===== config.mk =====
export PLATFORM = asap7
export DESIGN_NAME = cdm16_err_accum
export DESIGN_NICKNAME = d
export VERILOG_FILES = /design/src/rtl/cdm16_err_accum.sv
export SDC_FILE = /design/constraint.sdc
export NUM_CORES = 1
export LEC_CHECK = 0
export BUFFER_PORTS_ARGS = -buffer_cell BUFx2_ASAP7_75t_R
export CORE_UTILIZATION = 57
export CORNER = TC
export CTS_CLUSTER_SIZE = 40
export DETAILED_ROUTE_END_ITERATION = 10
export HOLD_SLACK_MARGIN = 10.0
export PLACE_DENSITY_LB_ADDON = 0.12
export SLEW_MARGIN = 30
export SYNTH_ARGS = -nofsm -noshare
export SYNTH_HDL_FRONTEND = slang
export SYNTH_SLANG_ARGS = --single-unit

===== constraint.sdc =====
# times in ps, capacitances in fF
create_clock -name clk -period 1212 [get_ports clk]
set_input_delay 121.2 -clock clk [delete_from_list [all_inputs] [get_ports clk]]
set_output_delay 121.2 -clock clk [all_outputs]
set_load 1 [all_outputs]

===== src/rtl/cdm16_err_accum.sv =====
// cdm16_err_accum: on-chip accuracy statistics for the cdm16 approximate
// 16x16 multiplier. Each accepted sample (a, b, r) has its exact product
// P = a*b recomputed and its error distance ED = |P - r| accumulated. A run
// ends after N_SAMPLES accepts.
//
// Ports:
//   clk, rst        rising-edge clock, async active-high reset
//   start           pulse; clears statistics and starts a run (IDLE/DONE only)
//   in_valid/ready  sample handshake; a, b (unsigned operands), r (approx product)
//   busy            run in progress (RUN or DRAIN)
//   done            run complete, statistics final
//   sample_cnt      samples accumulated
//   err_cnt         samples with ED != 0
//   ed_sum          saturating sum of ED
//   ed_max          largest ED seen
//   sum_ovf         sticky flag, ed_sum saturated during this run
module cdm16_err_accum #(
  parameter int N_SAMPLES = 1000000,
  parameter int CNT_W     = 20,
  parameter int SUM_W     = 52
) (
  input  logic             clk,
  input  logic             rst,
  input  logic             start,
  input  logic             in_valid,
  output logic             in_ready,
  input  logic [15:0]      a,
  input  logic [15:0]      b,
  input  logic [31:0]      r,
  output logic             busy,
  output logic             done,
  output logic [CNT_W-1:0] sample_cnt,
  output logic [CNT_W-1:0] err_cnt,
  output logic [SUM_W-1:0] ed_sum,
  output logic [31:0]      ed_max,
  output logic             sum_ovf
);

  localparam int STAGES = 2;
  localparam logic [CNT_W-1:0] LAST    = CNT_W'(N_SAMPLES - 1);
  localparam logic [SUM_W-1:0] SUM_MAX = '1;

  typedef enum logic [1:0] {IDLE, RUN, DRAIN, DONE} state_t;

  state_t           state;
  logic [CNT_W-1:0] acc_cnt;
  logic             drain_cnt;
  logic [STAGES:1]  vld_pipe;
  logic [15:0]      a_q, b_q;
  logic [31:0]      r_q, ed_q;
  logic [31:0]      prod, ed_c;
  logic [SUM_W:0]   sum_ext;
  logic             accept, clr;

  assign accept  = in_valid & in_ready;
  assign clr     = start & ((state == IDLE) | (state == DONE));
  assign prod    = 32'(a_q) * 32'(b_q);
  // Magnitude of the difference without wrap, whichever side is larger.
  assign ed_c    = (prod >= r_q) ? (prod - r_q) : (r_q - prod);
  // One extra bit catches the carry out that signals saturation.
  assign sum_ext = {1'b0, ed_sum} + (SUM_W+1)'(ed_q);

  // Stage 1 captures the sample, stage 2 holds the error distance.
  always_ff @(posedge clk or posedge rst) begin
    if (rst) begin
      vld_pipe <= '0;
      a_q      <= '0;
      b_q      <= '0;
      r_q      <= '0;
      ed_q     <= '0;
    end else begin
      vld_pipe <= {vld_pipe[STAGES-1:1], accept};
      if (accept) begin
        a_q <= a;
        b_q <= b;
        r_q <= r;
      end
      if (vld_pipe[1]) ed_q <= ed_c;
    end
  end

  // Statistics. The pipeline is always empty when start is honoured
  // (IDLE after reset, DONE after the drain), so clear never races an update.
  always_ff @(posedge clk or posedge rst) begin
    if (rst) begin
      sample_cnt <= '0;
      err_cnt    <= '0;
      ed_sum     <= '0;
      ed_max     <= '0;
      sum_ovf    <= 1'b0;
    end else if (clr) begin
      sample_cnt <= '0;
      err_cnt    <= '0;
      ed_sum     <= '0;
      ed_max     <= '0;
      sum_ovf    <= 1'b0;
    end else if (vld_pipe[STAGES]) begin
      sample_cnt <= sample_cnt + CNT_W'(1);
      if (ed_q != '0) err_cnt <= err_cnt + CNT_W'(1);
      if (sum_ext[SUM_W]) begin
        ed_sum  <= SUM_MAX;
        sum_ovf <= 1'b1;
      end else begin
        ed_sum  <= sum_ext[SUM_W-1:0];
      end
      if (ed_q > ed_max) ed_max <= ed_q;
    end
  end

  // Run control with registered handshake/status outputs.
  always_ff @(posedge clk or posedge rst) begin
    if (rst) begin
      state     <= IDLE;
      acc_cnt   <= '0;
      drain_cnt <= 1'b0;
      in_ready  <= 1'b0;
      busy      <= 1'b0;
      done      <= 1'b0;
    end else begin
      case (state)
        IDLE, DONE: if (start) begin
          state    <= RUN;
          acc_cnt  <= '0;
          in_ready <= 1'b1;
          busy     <= 1'b1;
          done     <= 1'b0;
        end
        RUN: if (accept) begin
          acc_cnt <= acc_cnt + CNT_W'(1);
          if (acc_cnt == LAST) begin
            state     <= DRAIN;
            in_ready  <= 1'b0;
            drain_cnt <= 1'b0;
          end
        end
        // Two cycles: one per pipeline stage still holding the last sample.
        DRAIN: begin
          drain_cnt <= 1'b1;
          if (drain_cnt) begin
            state <= DONE;
            busy  <= 1'b0;
            done  <= 1'b1;
          end
        end
        default: state <= IDLE;
      endcase
    end
  end

endmodule


==> results of run 1 <==
## worst min-delay path by stage
stage,startpoint,end,slack [ps],cells past startpoint
after floorplan,drain_cnt,state[0],55,1
after global placement,drain_cnt,state[0],57,1
after detailed placement,drain_cnt,state[0],57,1
after CTS,a[12],a_q[12],44,2
after global routing,r[1],r_q[1],46,2
final,rst,err_cnt[5],44,2
## per-stage QoR
step,setup WS (ps),utilization
floorplan,33.7,-
global placement,35.7,0.613
detailed placement,12.0,0.613
CTS,3.57,0.624
global route,-0.0154,0.635
finish,45.4,0.635
## layout make-up
type / instances / area (um2) / share of cell area
Tap cell: 243 / 7.09 / 0.0162
Timing Repair Buffer: 323 / 28.2 / 0.0645
Multi-Input combinational cell: 2264 / 266 / 0.609
Clock buffer: 24 / 6.42 / 0.0147
Inverter: 522 / 22.9 / 0.0523
Tie cell: 249 / 10.9 / 0.0249
Clock inverter: 7 / 1.14 / 0.00260
Sequential cell: 249 / 94.4 / 0.216
## synthesized netlist by cell type (all sizes together)
library cell / number / area, um2
OA31: 9 / 1.97
AO31: 8 / 1.87
OR3: 97 / 8.49
XOR2: 97 / 15.6
AO221: 29 / 4.23
AOI21: 38 / 4.43
NOR3: 17 / 2.73
AND3: 95 / 8.33
OA21: 157 / 16.0
INV: 522 / 22.8
OA33: 1 / 0.146
TIEHI: 1 / 0.0437
DFFASRHQN: 249 / 94.4
AO211: 10 / 2.33
NOR2: 312 / 27.3
XNOR2: 195 / 31.6
AO32: 7 / 0.816
AOI221: 2 / 0.408
OA211: 58 / 6.77
AOI211: 9 / 1.57
OR2: 113 / 9.89
AO22: 8 / 1.05
AND4: 35 / 3.60
AO21: 174 / 15.3
MAJ: 106 / 13.9
BUF: 158 / 12.1
OA222: 5 / 0.875
OA22: 9 / 1.31
AND2: 144 / 12.6
OAI22: 4 / 0.583
AO222: 2 / 0.350
FA: 194 / 39.6
OAI21: 43 / 5.02
NAND3: 7 / 1.12
AOI22: 10 / 1.46
OR5: 13 / 1.52
AND5: 11 / 1.46
OR4: 37 / 3.78
NAND2: 206 / 18.1
AO33: 2 / 0.292
## cells by family (layout without fill, tap and decap cells)
| family | count (synthesis) | after routing | share of synthesized area |
|---|---|---|---|
| DFF | 249 | 249 | 0.239 |
| AOI/OAI and AO/OA | 585 | 585 | 0.169 |
| buffers and inverters | 680 | 876 | 0.0882 |
| xor gates and xnor gates | 292 | 292 | 0.119 |
| and+or+nand+nor | 1087 | 1087 | 0.250 |
| adders and majority gates | 300 | 300 | 0.135 |
| other | 1 | 249 | 0.000111 |
## registers in the layout, summed over array words and instances, names as in the netlist, 2 cells and up
signal	cells
a_q	16
acc_cnt	20
b_q	16
ed_max	32
ed_q	32
ed_sum	52
err_cnt	20
r_q	32
sample_cnt	20
state	2
vld_pipe	2
## critical path, delay by kind of cell, from the launching register on
family / cells / cell delay, ps
buffers and inverters: 7 / 177
AND/OR/NAND/NOR: 5 / 197
XOR/XNOR: 4 / 152
flip-flops: 1 / 62
AO/OA/AOI/OAI: 7 / 231
adder cells (fa/ha/maj): 6 / 304
## per-layer routing
layer,part of all wire,track usage
M7,0,0
M3,0.53,0.271
M6,0,0
M4,0.091,0.0179
M2,0.36,0.288
M5,0.022,0.0172
## what timing repair did
action / in CTS / in global routing
setup buffers: 0 / 60
endpoints found under the setup margin: 0 / 30
gates resized for setup: 0 / 1
==> run metrics, run 1 <==
synthesis-stage register bit count=249; R2R depth=29; Ys Warns=1; first-pass GRT wire length=13.2 mm; chip height=28.3 um; die footprint=803 um2; total CTS buffers=18; reg-to-reg slack, setup=45 ps; critical path arrival=1232 ps; CTS clk-pin slew, worst paths=17 ps; Crit Path Max Fanout=16; fmax=857 MHz; # diodes=0; outcome=completed; commonest cells after routing, fill and taps aside=INVx1, NOR2x1, DFFASRHQNx1, TIEHIx1, NAND2x1; fin area=437 um2; vias in the first global route=26,600; num rows=97; post-placement cell area=422 um2; CTS H-tree depth=1; DR WL M4=751 um; Final setup viols=0; Worst Setup EP=ed_q[24]; Worst Tran Pin Value=303 ps; final worst clock skew=10.8 ps; final std cells w/o fill=3,881; hold_buf cts=0; routed len/inst=2.12 um; Final #Nets=3,889; port bufs=195; root buf cell=BUFx8; core area=689 um2; worst reg2reg startpoint=a_q[5]; Ports=196; DR iter-0 viols=599; Final Cycle Share=0.963; Hold Slack=44.0 ps; DRC=0; fraction of layout instances using a drive strength above 1=0.347; dpl cells=3,787; final hold vios=0; time the worst path needs with I/O delays and setup=1167 ps; Clock Path Buffers=3; Yosys cell types=49; estimated wirelength of the detail-placed design=6.62 mm; synth-to-layout area growth=10.5%; Sinks on Clock Net=249; Worst setup EP type=flip-flop; Routed WL=8.23 mm; Critical-path top delay cell=FAx1; Mapped Area=396 um2; worst setup path class=reg2reg; Detailed Routing Iterations Pass 1=5; Fill cells=3,778; Slew Limit Headroom=0.0535; Worst EP required=1277 ps; Worst path max stage delay=70 ps; die extent in x=28.3 um; M3 wire length=4.34 mm; Critical Path Source Type=flip-flop; Max Cap Violations=0; final max-slew violation count=0; HP Class=in2async; WL M2=2.96 mm; Syn Inst Count=3,194; vias per inst=7.31; Antenna Nets Post-Route=0; crit path launch=a_q[5]; Vias=28,400; Critical Path Most Common Cell=FAx1; reg-to-reg endpoint=ed_q[24]; Starting Density=0.574; most common cell after layout, fill and taps aside=INVx1; register area share after synthesis=0.239; GP Congestion=0.592; later-pin clock latency in the skew report=92 ps; GRT overflow=0; Setup TNS=0 ps; CTS tree=done; Tot GR Track Use=0.123; syn_area_per_cell=0.124 um2; largest net degree at the start of global routing=129
Power of run 1 is not shown: default switching activity piles up to over one toggle a cycle in this logic, so the estimate is an artifact.
==> run 2, diff against run 1 <==
--- a/config.mk
+++ b/config.mk
@@ -6,7 +6,7 @@
 export NUM_CORES = 1
 export LEC_CHECK = 0
 export BUFFER_PORTS_ARGS = -buffer_cell BUFx2_ASAP7_75t_R
-export CORE_UTILIZATION = 57
+export CORE_UTILIZATION = 40
 export CORNER = TC
 export CTS_CLUSTER_SIZE = 40
 export DETAILED_ROUTE_END_ITERATION = 10
==> constraint.sdc (replaced) <==
# times in ps, capacitances in fF
create_clock -name clk -period 1212 [get_ports clk]
set_input_delay 181.8 -clock clk [delete_from_list [all_inputs] [get_ports clk]]
set_output_delay 181.8 -clock clk [all_outputs]
set_load 1 [all_outputs]
==> run 2 against run 1 <==
Net effect: design area up 0.47%; die area rose by 39%; critical path depth decreased by 3; core utilization down 19 points; non-clock buffer count up 13.
==> run metrics, run 2 (synthesis results as in run 1) <==
commonest cells after routing, fill and taps aside=INVx1, NOR2x1, DFFASRHQNx1, TIEHIx1, NAND2x1; largest net degree at the start of global routing=129; startpoint of the worst hold path=drain_cnt; Antenna Nets Post-Route=0; Final Cycle Share=0.954; Vias=28,000; Detailed Routing Iterations Pass 1=4; later-pin clock latency in the skew report=97 ps; Fill cells=5,367; most common cell after layout, fill and taps aside=INVx1; time the worst path needs with I/O delays and setup=1157 ps; Reg with most FFs=ed_sum; crit path launch=b_q[12]; DR iter-0 viols=554; worst slack at placement=2.24 ps; Critical-path top delay cell=FAx1; Worst EP required=1283 ps; # diodes=0; Starting Density=0.403; CTS H-tree depth=1; outcome=completed; Critical Path Source Type=flip-flop; Tot GR Track Use=0.0962; root buf cell=BUFx8; Slew Limit Headroom=0.319; core area=983 um2; fraction of layout instances using a drive strength above 1=0.349; first-pass GRT wire length=14.0 mm; Hold Slack=56.2 ps; Sinks on Clock Net=249; Final #Nets=3,902; port bufs=195; Final Worst Setup Slack=55.3 ps; Max Cap Violations=0; hold_buf cts=0; Clock Path Buffers=3; Final setup viols=0; CTS clk-pin slew, worst paths=16 ps; DRC=0; GRT overflow=0; HP Class=reg2reg; max reg flops=52; CTS tree=done; Ports=196; Critical Path Most Common Cell=FAx1; worst reg2reg startpoint=b_q[12]; Routed WL=9.09 mm; final worst clock skew=13.8 ps; final hold vios=0; estimated wirelength of the detail-placed design=7.32 mm; routed len/inst=2.30 um; Worst path max stage delay=131 ps; vias per inst=7.11; Worst setup EP type=flip-flop; total CTS buffers=18; chip height=33.4 um; Worst Tran Pin Value=218 ps; RSZ-0062 raised after global routing=no; final max-slew violation count=0; Crit Path Max Fanout=14; vias in the first global route=25,400; die extent in x=33.4 um; num rows=116; GP Congestion=0.593; synth-to-layout area growth=11.1%; critical path arrival=1228 ps; Setup TNS=0 ps; worst setup path class=reg2reg; fmax=865 MHz; die footprint=1120 um2
==> run 2: changes by cell type in the layout (fill, tap and decap cells not counted), moves of 2 or more <==
| cell | before | now |
|---|---|---|
| BUFx10 | 5 | 3 |
| BUFx24 | 3 | 0 |
| BUFx3 | 97 | 109 |
| BUFx6f | 26 | 30 |
| INVx4 | 1 | 3 |
==> run 2: final timing paths <==
check	end	slack, ps	cells after the start
max	ed_q[3]	55	26
min	state[0]	56	1
max reg2reg	ed_q[3]	55	26
min reg2reg	state[0]	56	1
max in group asynchronous	ed_q[17]	887	5
min in group asynchronous	sample_cnt[16]	96	2
==> run 2: worst max-delay path: cells and delay by family (launching register included) <==
family,cells,cell delay (ps)
xor gates and xnor gates,5,207
DFF,1,100
buffers and inverters,6,162
and+or+nand+nor,5,168
AOI/OAI and AO/OA,5,149
adders and majority gates,5,336
==> run 2: cell type report <==
cell class              instances  area, um2  share of cell area
well taps                     291       8.49              0.0193
repair buffers                336       28.8              0.0655
tie cells                     249       10.9              0.0248
inverters                     522       22.9              0.0521
flip-flops and latches        249       94.4               0.215
multi-input cells            2264        266               0.606
clock buffers                  23       6.20              0.0141
clock inverters                 8       1.44             0.00329
==> run 2: layer usage <==
| metal | up-vias | routed length (um) | GRT usage |
|---|---|---|---|
| M7 | - | 0 | 0 |
| M6 | 0 | 0 | 0 |
| M5 | 0 | 201 | 0.0140 |
| M4 | 139 | 584 | 0.0134 |
| M3 | 1133 | 4490 | 0.198 |
| M2 | 16300 | 3810 | 0.243 |
| M1 | 10500 | - | - |
==> run 2: through the flow <==
| stage | util | instance area (um2) | instances |
|---|---|---|---|
| 2_1_floorplan | - | 406 | 3442 |
| 3_3_place_gp | 0.432 | 424 | 3845 |
| 3_5_place_dp | 0.433 | 425 | 3850 |
| 4_1_cts | 0.441 | 433 | 3884 |
| 5_1_grt | 0.447 | 439 | 3942 |
| 6_report | 0.447 | 439 | 3942 |
==> run 2: timing repair <==
item / CTS / global route
pin swaps: 1 / 7
endpoints found under the setup margin: 2 / 30
gates resized for setup: 0 / 2
setup buffers: 3 / 56
Power of run 2 is left out for the same reason.
